`config.mk`:
```
export PLATFORM = ihp-sg13g2
export DESIGN_NAME = muldiv_hilo_ctrl
export DESIGN_NICKNAME = d
export VERILOG_FILES = /design/src/rtl/muldiv_hilo_ctrl.sv
export SDC_FILE = /design/constraint.sdc
export NUM_CORES = 1
export LEC_CHECK = 0
export BUFFER_PORTS_ARGS = -buffer_cell sg13g2_buf_2
export CORE_UTILIZATION = 49
export CTS_CLUSTER_DIAMETER = 30
export DETAILED_ROUTE_END_ITERATION = 16
export GPL_ROUTABILITY_DRIVEN = 0
export PLACE_DENSITY = 0.9
export REMOVE_ABC_BUFFERS = 1
export SETUP_SLACK_MARGIN = 0.1
export SLEW_MARGIN = 20
export SYNTH_ARGS = -nofsm -noshare
export SYNTH_HDL_FRONTEND = slang
export SYNTH_SLANG_ARGS = --single-unit
```
`constraint.sdc`:
```
create_clock -name clk -period 1.42 [get_ports clk]
set_clock_uncertainty 0.1 [all_clocks]
set_input_delay 0.142 -clock clk [delete_from_list [all_inputs] [get_ports clk]]
set_output_delay 0.142 -clock clk [all_outputs]
set_load 0.01 [all_outputs]
```
`src/rtl/muldiv_hilo_ctrl.sv`:
```
// HI/LO sequencing controller for MULT/DIV/MTHI/MTLO: launches the external multiplier or divider,
// holds the operands stable while it runs, and writes the result into HI/LO unless cancelled.
//  state    | meaning
//  IDLE     | no operation in flight, can accept
//  MUL_WAIT | multiplier running, cnt counts cycles up to MUL_LAT
//  DIV_RUN  | iterative divider running, waiting for div_complete
module muldiv_hilo_ctrl #(
    parameter int unsigned MUL_LAT = 2
) (
    input  logic        clk,
    input  logic        rst_n,
    input  logic        op_valid,
    output logic        op_ready,
    input  logic [2:0]  op_type,
    input  logic [31:0] src_a,
    input  logic [31:0] src_b,
    input  logic        cancel,
    output logic        mul_start,
    output logic        md_signed,
    output logic [31:0] md_a,
    output logic [31:0] md_b,
    input  logic [31:0] mul_hi,
    input  logic [31:0] mul_low,
    output logic        div_start,
    output logic        div_abort,
    input  logic        div_complete,
    input  logic [31:0] div_hi,
    input  logic [31:0] div_low,
    output logic [31:0] hi_reg,
    output logic [31:0] low_reg,
    output logic        busy,
    output logic        op_done
);

    typedef enum logic [1:0] {IDLE, MUL_WAIT, DIV_RUN} state_t;

    localparam logic [3:0] LAT = 4'(MUL_LAT);

    state_t      state, state_nxt;
    logic [3:0]  cnt, cnt_nxt;
    logic [31:0] md_a_q, md_b_q, hi_nxt, low_nxt;
    logic        md_signed_q;
    logic        accept, is_mul, is_div, is_mthi, is_mtlo, div_zero, op_signed;
    logic        mul_fin, div_fin, launch;

    assign is_mul    = (op_type == 3'd0) || (op_type == 3'd1);
    assign is_div    = (op_type == 3'd2) || (op_type == 3'd3);
    assign is_mthi   = (op_type == 3'd4);
    assign is_mtlo   = (op_type == 3'd5);
    assign op_signed = (op_type == 3'd0) || (op_type == 3'd2);
    assign div_zero  = (src_b == 32'd0);

    // rst_n in the ready term keeps ready low for the whole time reset is held
    assign op_ready  = (state == IDLE) && !cancel && rst_n;
    assign accept    = op_valid && op_ready;
    assign busy      = (state != IDLE);

    assign mul_start = accept && is_mul;
    assign div_start = accept && is_div && !div_zero;
    assign launch    = mul_start || div_start;
    assign div_abort = (state == DIV_RUN) && cancel;

    assign mul_fin   = (state == MUL_WAIT) && (cnt == LAT) && !cancel;
    assign div_fin   = (state == DIV_RUN) && div_complete && !cancel;
    assign op_done   = mul_fin || div_fin || (accept && is_div && div_zero);

    // Operands are visible in the launch cycle, then held from the capture registers
    assign md_a      = launch ? src_a : md_a_q;
    assign md_b      = launch ? src_b : md_b_q;
    assign md_signed = launch ? op_signed : md_signed_q;

    always_comb begin
        state_nxt = state;
        cnt_nxt   = cnt;
        case (state)
            IDLE: begin
                if (mul_start) begin
                    state_nxt = MUL_WAIT;
                    cnt_nxt   = 4'd1;
                end else if (div_start) begin
                    state_nxt = DIV_RUN;
                end
            end
            MUL_WAIT: begin
                if (cancel || (cnt == LAT)) begin
                    state_nxt = IDLE;
                    cnt_nxt   = 4'd0;
                end else begin
                    cnt_nxt = cnt + 4'd1;
                end
            end
            DIV_RUN: begin
                if (cancel || div_complete) begin
                    state_nxt = IDLE;
                end
            end
            default: begin
                state_nxt = IDLE;
                cnt_nxt   = 4'd0;
            end
        endcase
    end

    always_comb begin
        hi_nxt  = hi_reg;
        low_nxt = low_reg;
        if (accept && is_mthi) begin
            hi_nxt = src_a;
        end
        if (accept && is_mtlo) begin
            low_nxt = src_a;
        end
        if (mul_fin) begin
            hi_nxt  = mul_hi;
            low_nxt = mul_low;
        end
        if (div_fin) begin
            hi_nxt  = div_hi;
            low_nxt = div_low;
        end
    end

    always_ff @(posedge clk or negedge rst_n) begin
        if (!rst_n) begin
            state       <= IDLE;
            cnt         <= 4'd0;
            hi_reg      <= 32'd0;
            low_reg     <= 32'd0;
            md_a_q      <= 32'd0;
            md_b_q      <= 32'd0;
            md_signed_q <= 1'b0;
        end else begin
            state   <= state_nxt;
            cnt     <= cnt_nxt;
            hi_reg  <= hi_nxt;
            low_reg <= low_nxt;
            if (launch) begin
                md_a_q      <= src_a;
                md_b_q      <= src_b;
                md_signed_q <= op_signed;
            end
        end
    end

endmodule

```
`ihp-sg13g2_excerpts/config.mk`:
```
# From ihp-sg13g2/config.mk (excerpt)
# The design's config.mk overrides what is set with ?=.
export DONT_USE_CELLS += \
sg13g2_lgcp_1 \
sg13g2_sighold \
sg13g2_slgcp_1 \
sg13g2_dfrbp_2
export CORE_MARGIN ?= 17.5
export PLACE_DENSITY ?= 0.65
export MIN_ROUTING_LAYER    ?= Metal2
export MAX_ROUTING_LAYER    ?= Metal5
```
`ihp-sg13g2_excerpts/tech.lef`:
```
# From ihp-sg13g2/lef/sg13g2_tech.lef (excerpt)
LAYER Metal2
  TYPE ROUTING ;
  DIRECTION VERTICAL ;
  PITCH 0.48 ;
  WIDTH 0.20 ;
END Metal2
LAYER Metal3
  TYPE ROUTING ;
  DIRECTION HORIZONTAL ;
  PITCH 0.42 ;
  WIDTH 0.20 ;
END Metal3
LAYER Metal4
  TYPE ROUTING ;
  DIRECTION VERTICAL ;
  PITCH 0.48 ;
  WIDTH 0.20 ;
END Metal4
LAYER Metal5
  TYPE ROUTING ;
  DIRECTION HORIZONTAL ;
  PITCH 0.42 ;
  WIDTH 0.20 ;
END Metal5
# From ihp-sg13g2/lef/sg13g2_stdcell.lef (excerpt)
SITE CoreSite
  CLASS CORE ;
  SIZE 0.48 BY 3.78 ;
END CoreSite
```
`ihp-sg13g2_excerpts/setRC.tcl`:
```
# From ihp-sg13g2/setRC.tcl (excerpt)
# kohm/um and pF/um, for estimates until the routed wires are extracted.
set_layer_rc -layer Metal2 -resistance 2.53519E-03 -capacitance 1.69121E-04
set_layer_rc -layer Metal3 -resistance 1.54329E-03 -capacitance 1.82832E-04
set_layer_rc -layer Metal4 -resistance 6.31424E-04 -capacitance 1.66454E-04
set_layer_rc -layer Metal5 -resistance 6.84051E-04 -capacitance 8.57431E-05
set_wire_rc -signal -resistance 2.07259E-03 -capacitance 1.73072E-04
set_wire_rc -clock -resistance 2.48603E-03 -capacitance 1.44812E-04
```
`ihp-sg13g2_excerpts/cells.lib`:
```
/* Parts of the Liberty data used for synthesis and timing (excerpt, values as in the source).
   Cells: for some kinds of gate, the type with the most instances after synthesis. It also covers
   part of the worst setup path after layout. Some of that path's arcs have their delay table, in
   full. Everything else is left out. */
/* ihp-sg13g2/lib/sg13g2_stdcell_typ_1p20V_25C.lib */
library (sg13g2_stdcell_typ_1p20V_25C) {
  delay_model : table_lookup;
  capacitive_load_unit (1,pf);
  leakage_power_unit : "1pW";
  time_unit : "1ns";
  voltage_unit : "1V";
  nom_temperature : 25;
  nom_voltage : 1.2;
  operating_conditions (sg13g2_stdcell_typ_1p20V_25C) {
    process : 1;
    temperature : 25;
    voltage : 1.2;
  }
  lu_table_template (TIMING_DELAY_7x7ds1) {
    variable_1 : input_net_transition;
    variable_2 : total_output_net_capacitance;
  }
  cell (sg13g2_buf_2) {
    area : 9.072;
    pin (X) {
      direction : "output";
      function : "A";
      timing () {
        related_pin : "A";
        timing_sense : positive_unate;
        timing_type : combinational;
        cell_fall (TIMING_DELAY_7x7ds1) {
          index_1 ("0.0186, 0.0966, 0.174, 0.3294, 0.6408, 1.263, 2.5074");
          index_2 ("0.001, 0.0468, 0.078, 0.1296, 0.216, 0.36, 0.6");
          values ( \
            "0.0610477, 0.122568, 0.157706, 0.215185, 0.311077, 0.470558, 0.736255", \
            "0.0973287, 0.160149, 0.195372, 0.252816, 0.348678, 0.508213, 0.773823", \
            "0.121182, 0.185907, 0.221283, 0.278717, 0.374545, 0.533945, 0.799671", \
            "0.154834, 0.224317, 0.259635, 0.317004, 0.4127, 0.572011, 0.837483", \
            "0.200369, 0.278554, 0.314848, 0.371552, 0.466412, 0.625818, 0.890958", \
            "0.25536, 0.348347, 0.386094, 0.442896, 0.537948, 0.696205, 0.961124", \
            "0.323575, 0.436744, 0.478766, 0.539276, 0.635419, 0.794093, 1.05872" \
          );
        }
      }
    }
    pin (A) {
      direction : "input";
      capacitance : 0.00261926;
    }
  }
  cell (sg13g2_dfrbpq_1) {
    area : 48.9888;
    cell_leakage_power : 510.516;
    pin (Q) {
      direction : "output";
      function : "IQ";
    }
    pin (CLK) {
      direction : "input";
      capacitance : 0.00276968;
    }
    pin (D) {
      direction : "input";
      capacitance : 0.00141962;
    }
    pin (RESET_B) {
      direction : "input";
      capacitance : 0.00508666;
    }
    ff (IQ,IQN) {
      clear : "RESET_B'";
      clocked_on : "CLK";
      next_state : "D";
    }
  }
  cell (sg13g2_inv_2) {
    area : 7.2576;
    pin (Y) {
      direction : "output";
      function : "!(A)";
      timing () {
        related_pin : "A";
        timing_sense : negative_unate;
        timing_type : combinational;
        cell_fall (TIMING_DELAY_7x7ds1) {
          index_1 ("0.0186, 0.0966, 0.174, 0.3294, 0.6408, 1.263, 2.5074");
          index_2 ("0.001, 0.0468, 0.078, 0.1296, 0.216, 0.36, 0.6");
          values ( \
            "0.0173028, 0.0716669, 0.106156, 0.163123, 0.258475, 0.417396, 0.68226", \
            "0.0342181, 0.117249, 0.15504, 0.213225, 0.308645, 0.46743, 0.732307", \
            "0.0429622, 0.15119, 0.195612, 0.259395, 0.357625, 0.516723, 0.781222", \
            "0.0539328, 0.201876, 0.259013, 0.336465, 0.4471, 0.613105, 0.878538", \
            "0.0687964, 0.27678, 0.354385, 0.456963, 0.594909, 0.787725, 1.07158", \
            "0.0883517, 0.380479, 0.491683, 0.632519, 0.819937, 1.06572, 1.40555", \
            "0.113438, 0.515765, 0.676644, 0.88139, 1.14059, 1.48104, 1.92428" \
          );
        }
      }
    }
    pin (A) {
      direction : "input";
      capacitance : 0.00567488;
    }
  }
  cell (sg13g2_mux2_1) {
    area : 18.144;
    cell_leakage_power : 246.339;
    pin (X) {
      direction : "output";
      function : "(!S*A0)+(S*A1)";
    }
    pin (A0) {
      direction : "input";
      capacitance : 0.00278055;
    }
    pin (A1) {
      direction : "input";
      capacitance : 0.00288461;
    }
    pin (S) {
      direction : "input";
      capacitance : 0.00505031;
    }
  }
  cell (sg13g2_nand2_1) {
    area : 7.2576;
    cell_leakage_power : 81.2456;
    pin (Y) {
      direction : "output";
      function : "!(A*B)";
    }
    pin (A) {
      direction : "input";
      capacitance : 0.00288593;
    }
    pin (B) {
      direction : "input";
      capacitance : 0.00297812;
    }
  }
  cell (sg13g2_nor2b_2) {
    area : 12.7008;
    pin (Y) {
      direction : "output";
      function : "!(A+!B_N)";
      timing () {
        related_pin : "B_N";
        timing_sense : positive_unate;
        timing_type : combinational;
        cell_rise (TIMING_DELAY_7x7ds1) {
          index_1 ("0.0186, 0.0966, 0.174, 0.3294, 0.6408, 1.263, 2.5074");
          index_2 ("0.001, 0.0468, 0.078, 0.1296, 0.216, 0.36, 0.6");
          values ( \
            "0.0785573, 0.213982, 0.30378, 0.452294, 0.700361, 1.11411, 1.80351", \
            "0.116584, 0.252127, 0.34221, 0.490906, 0.739416, 1.15316, 1.84362", \
            "0.14183, 0.278166, 0.368214, 0.51686, 0.765546, 1.17908, 1.86885", \
            "0.178896, 0.316831, 0.406917, 0.555457, 0.803968, 1.21797, 1.90772", \
            "0.230183, 0.372619, 0.462722, 0.611102, 0.859727, 1.27363, 1.96328", \
            "0.299348, 0.451771, 0.541562, 0.690273, 0.938432, 1.35275, 2.04218", \
            "0.39223, 0.563752, 0.653312, 0.801278, 1.05065, 1.46385, 2.15312" \
          );
        }
      }
    }
    pin (A) {
      direction : "input";
      capacitance : 0.00567165;
    }
    pin (B_N) {
      direction : "input";
      capacitance : 0.00268047;
    }
  }
}
```
After elaboration in Yosys (flattened, before gate mapping)
Index checks and enable logic that the tools add are counted.
- word-level logic and storage cells: 70
- input port bits: 200
- flip-flop bits (word level): 135
- bitwise logic cells: 1
- equality and inequality tests: 12
- add/sub/neg operators: 1
- reductions and logical operators: 32
- multiplexer cells: 17
- operator list (cell ; count):
    $mux 32 ; 8
    $logic_not 32->1 ; 1
    $logic_and 1x1->1 ; 14
    $pmux 4 s3 ; 1
    $logic_or 1x1->1 ; 8
    $mux 2 ; 4
    $mux 4 ; 2
    $eq 3x2->1 const B ; 2
    $eq 3x3->1 const B ; 2
    $pmux 2 s3 ; 1
    $reduce_bool 3->1 ; 2
    $add 4x1->4 const B ; 1
    $eq 4x2->1 const B ; 1
    $ne 2x1->1 const B ; 2
    $eq 3x1->1 const B ; 1
    $logic_not 3->1 ; 1
    $ne 3x3->1 const B ; 1
    $reduce_and 3->1 ; 1
    $eq 2x1->1 const B ; 1
    $eq 2x2->1 const B ; 1
    $logic_not 1->1 ; 2
    $logic_not 2->1 ; 1
    $ne 2x2->1 const B ; 1
    $reduce_and 2->1 ; 1
    3 further kinds ; 3

Longest topological paths before layout
- depth in word-level cells: 9
- gate-level depth with buffers: 9

Least setup slack after synthesis
No wires, ideal clock.
- kind: reg2out
- start point: register state[0]
- end point: output port md_a[13]
- data arrival time: 1.117 ns
- path buffers: 4
- data required time: 1.178 ns
- slack: 0.061 ns
- cell stages (with the launch flop): 10
- path through: dfrbpq_1 -> buf_8 -> nor2_2 -> inv_2 -> nor4_2 -> buf_4 -> nor2b_2 -> buf_8 -> buf_8 -> mux2_1
- word-level cells in the longest chain between the ends: 8
- elaborated cells on any way between the ends: 9
- classes of those cells: mux (1); reduce/logical (8)
- RTL lines (element ; line ; RTL):
    from (decl) ; 39 ; state_t state, state_nxt;
    from (signal assigned) ; 133 ; state <= state_nxt;
    $logic_not 2->1 * ; 54 ; assign op_ready = (state == IDLE) && !cancel && rst_n;
    $logic_and 1x1->1 * (2 in series) ; 54 ;
    $logic_and 1x1->1 * ; 55 ; assign accept = op_valid && op_ready;
    $logic_and 1x1->1 (2 in series) ; 59 ; assign div_start = accept && is_div && !div_zero;
    $logic_or 1x1->1 * ; 60 ; assign launch = mul_start || div_start;
    $mux 32 * ; -- ;
    to (decl) ; 20 ; output logic [31:0] md_a,
Every way passes the cells marked *; elsewhere a longest branch is shown, timed or not.

Final worst setup path
- start point: register state[0]
- end point: output port md_b[6]
- word-level cells in the longest chain between the ends: 8
- elaborated cells on any way between the ends: 9
- classes of those cells: mux (1); reduce/logical (8)
- RTL lines (element ; line ; RTL):
    $logic_not 2->1 * ; 54 ;
    $logic_and 1x1->1 * (2 in series) ; 54 ;
    $logic_and 1x1->1 * ; 55 ;
    $logic_and 1x1->1 (2 in series) ; 59 ;
    $logic_or 1x1->1 * ; 60 ;
    $mux 32 * ; -- ;
    to (decl) ; 21 ; output logic [31:0] md_b,
Marked as above.

The excerpt's cells in the synthesized netlist
- cells by type (library cell ; count ; total area (um^2)):
    dfrbpq_1 ; 135 ; 6613.5
    nand2_1 ; 99 ; 718.5
    mux2_1 ; 97 ; 1760.0
    buf_2 ; 6 ; 54.4
    nor2b_2 ; 1 ; 12.7
    inv_2 ; 1 ; 7.3
    other types (24) ; 259 ; 2760.9
    total ; 598 ; 11927.3

Cell delays on the worst setup path of the routed design
With extracted wires. A load is pins plus wire; the timer also models wire resistance, so a delay can differ from the table's value at that load.
- kind: reg2out
- clock arrival at the launching flip-flop: 0.3623 ns
- arcs (library cell ; timing arc ; edge in and out ; input wire delay (ns) ; slew at the input (ns) ; load (pF) ; arc delay (ns)):
    dfrbpq_2 ; CLK->Q ; rise->fall ; 0.0000 ; 0.0255 ; 0.0192 ; 0.1946
    nor2_2 ; A->Y ; fall->rise ; 0.0007 ; 0.0422 ; 0.0129 ; 0.0831
    inv_2 ; A->Y ; rise->fall ; 0.0002 ; 0.0726 ; 0.0131 ; 0.0485
    nor4_2 ; C->Y ; fall->rise ; 0.0002 ; 0.0342 ; 0.0150 ; 0.1805
    buf_1 ; A->X ; rise->rise ; 0.0002 ; 0.1842 ; 0.0101 ; 0.1328
    nor2b_2 ; B_N->Y ; rise->rise ; 0.0002 ; 0.0538 ; 0.0382 ; 0.2050
    buf_8 ; A->X ; rise->rise ; 0.0012 ; 0.1706 ; 0.1275 ; 0.1674
    buf_16 ; A->X ; rise->rise ; 0.0035 ; 0.0785 ; 0.0381 ; 0.0919
    buf_16 ; A->X ; rise->rise ; 0.0021 ; 0.0258 ; 0.0250 ; 0.0641
    o21ai_1 ; A1->Y ; rise->fall ; 0.0007 ; 0.0204 ; 0.0192 ; 0.1242
    buf_2 ; A->X ; fall->fall ; 0.0004 ; 0.1260 ; 0.0172 ; 0.1287
- data arrival time: 1.7929 ns
- data required time: 1.1780 ns
- slack: -0.6149 ns

==> results.json <==
{
  "status": "complete, but fails checks",
  "violations": "max-fanout violations, negative setup slack",
  "diodes": 0,
  "synth_commonest_cells": "dfrbpq_1, nand2_1, mux2_1, a22oi_1, inv_1",
  "postSynthAreaPerCell_um2": 19.9,
  "gr-total-overflow": 0,
  "ant_nets": 0,
  "rsz0062_at_grt": "yes",
  "dpl_cell_area_um2": 15700,
  "drv_fanout": 1,
  "fin_tns_setup_ns": -66.23,
  "p_leak_nw": 410,
  "numCtsBuffers": 49,
  "fin_area_um2": 22700,
  "grt_pass1_vias": 8616,
  "die_width_um": 191,
  "drc": 0,
  "io_pins": 335,
  "htree_num_levels": 5,
  "nets": 1607,
  "row_count": 40,
  "vias": 10100,
  "clk_pin_slew_ns": 0.03,
  "fmax_ghz": 0.491,
  "setup_ws_ns": -0.615,
  "area_growth_pct": 90.0,
  "routed_wl_mm": 64.9,
  "fin_crit_sh_pct": 143,
  "critPathRequiredTime_ns": 1.18,
  "min_path_type": "input port to flip-flop",
  "yosysWarnings": 1,
  "viasPerCell": 7.17,
  "ys_seq_elements": 135,
  "cp.arrival_ns": 1.79,
  "cellPowerDensity_nw_per_um2": 843,
  "synthCells": 598,
  "crit_fanout": 7,
  "regArea_um2": 6620,
  "worstSkewPairLatency_ns": 0.37,
  "cts_root_buf": "buf_8",
  "multi_input_area_um2": 4450,
  "peakVddDrop_uv": 15500,
  "antenna_found_initial": 0,
  "slew-limit-headroom_pct": 87.2,
  "setup_viol": 205,
  "critPathKind": "flip-flop to output pin",
  "grt_max_degree": 17,
  "portBuffers": 334,
  "drv_slew": 0,
  "dpl.hpwl_mm": 27.2,
  "synth_top_area_share_pct": 55.4,
  "hold_viol_final": 0,
  "start_kind": "flip-flop",
  "drtIter0Drc": 1540,
  "synth_cell_types": 30,
  "drtPass1Iterations": 5,
  "period_needed_ns": 2.03,
  "synth_most_common_cell": "dfrbpq_1",
  "reg2reg_setup_slack_ns": -0.57,
  "grt_usage_pct": 19.0,
  "grt_pass1_wl_mm": 74.9,
  "synthesis.area_um2": 11900,
  "initial_utilization_pct": 50.7,
  "cts_max_path_buffers": 3,
  "cts_tree": "done",
  "synthFlopType": "dfrbpq_1",
  "synth_largest_area_cell": "dfrbpq_1",
  "synth.area.top_cells": "dfrbpq_1, mux2_1, nand2_1, a22oi_1, o21ai_1",
  "coreArea_um2": 23500,
  "max_cap_viol_count": 0,
  "fp.dieArea_um2": 36500,
  "end_kind": "output pin",
  "drive_above_1_share_pct": 39.3,
  "seq_area_frac_synth_pct": 55.4,
  "routedWlPerCell_um": 46.0,
  "die_y_um": 191,
  "nWellTaps": 0,
  "cts.sinks": 135,
  "worstMarginPinSlew_ns": 0.322,
  "nFillCells": 319
}
==> cells by family after synthesis <==
family                 after synthesis  share of synthesized area [%]
and+or+nand+nor                    169                           11.7
AOI/OAI and AO/OA                  113                           9.69
muxes                               97                           14.8
DFF                                135                           55.4
buffers and inverters               84                           8.37
==> area by class of cell <==
type                            instances  area share [%]
Clock buffer                           49            6.64
Inverter                               40           0.969
Sequential cell                       135            29.2
Clock inverter                          7           0.168
Multi-Input combinational cell        379            19.6
Timing Repair Buffer                  802            43.4
==> layer usage <==
metal	up-vias	GRT usage (%)	routed length, um
Metal1	3841	-	-
Metal2	4895	50.9	29000
Metal3	1345	22.7	22000
Metal5	-	0	159
Metal4	36	6.55	13800
==> worst max-delay path, stage by stage, from the launching register on <==
cell	delay (ns)
dfrbpq_2	0.19
nor2_2	0.08
inv_2	0.05
nor4_2	0.18
buf_1	0.13
nor2b_2	0.21
buf_8	0.17
buf_16	0.09
buf_16	0.06
o21ai_1	0.12
buf_2	0.13
==> layout by cell type, fill, tap and decap left out, types with 2 or more instances in the layout <==
cell type / n
buf_2: 380
dlygate4sd3_1: 179
buf_1: 163
dfrbpq_1: 134
mux2_1: 94
buf_8: 85
nand2_1: 74
a22oi_1: 64
inv_1: 46
o21ai_1: 38
buf_16: 37
nand3_1: 35
nand2_2: 25
nor4_1: 8
buf_4: 7
nor2_2: 4
nand4_1: 4
nor2_1: 4
nor2b_2: 4
a21oi_1: 4
mux2_2: 3
a21oi_2: 3
a21o_1: 3
or2_1: 2
==> timing repair <==
item                                    CTS  global route
gates resized for setup                  86           107
hold buffers                            177             2
pin swaps                                16            33
setup buffers                            65            73
endpoints found under the setup margin  143           204
endpoints found under the hold margin   117             1
==> path summary, 6_finish.rpt <==
| kind | startpoint | to | depth (start not counted) |
|---|---|---|---|
| max in group asynchronous | rst_n | md_b_q[13]$_DFF_PN0_ | 5 |
| worst max-delay path | state[0]$_DFFE_PN0P_ | md_b[6] | 10 |
| worst max register to register | state[0]$_DFFE_PN0P_ | md_b_q[7]$_DFF_PN0_ | 17 |
| min in group asynchronous | rst_n | low_reg[27]$_DFFE_PN0P_ | 3 |
| worst min register to register | hi_reg[21]$_DFFE_PN0P_ | hi_reg[21]$_DFFE_PN0P_ | 1 |
| worst min-delay path | div_low[3] | low_reg[3]$_DFFE_PN0P_ | 4 |
==> where the power goes <==
group / total (W) / switching [W] / internal [W]
combinational: 0.00596 / 0.00290 / 0.00306
clock: 0.00505 / 0.00169 / 0.00336
sequential: 0.00810 / 0.000688 / 0.00742
total: 0.0191 / 0.00527 / 0.0138
==> per-stage QoR <==
step	power (W)	util [%]	hold WS [ns]	worst slack, ns	instances
final	0.0191	96.4	0.0342	-0.615	1412
after global routing	0.0195	96.4	0.0166	-0.677	1412
after CTS	0.0173	90.7	-0.0121	-0.348	1337
after detailed placement	0.0119	66.8	0.196	-0.370	1039
after global placement	0.0117	66.8	0.195	-0.235	1039
after floorplan	0.00956	-	0.139	-1.35	554
Note: power is estimated with default switching activity, not from simulation.
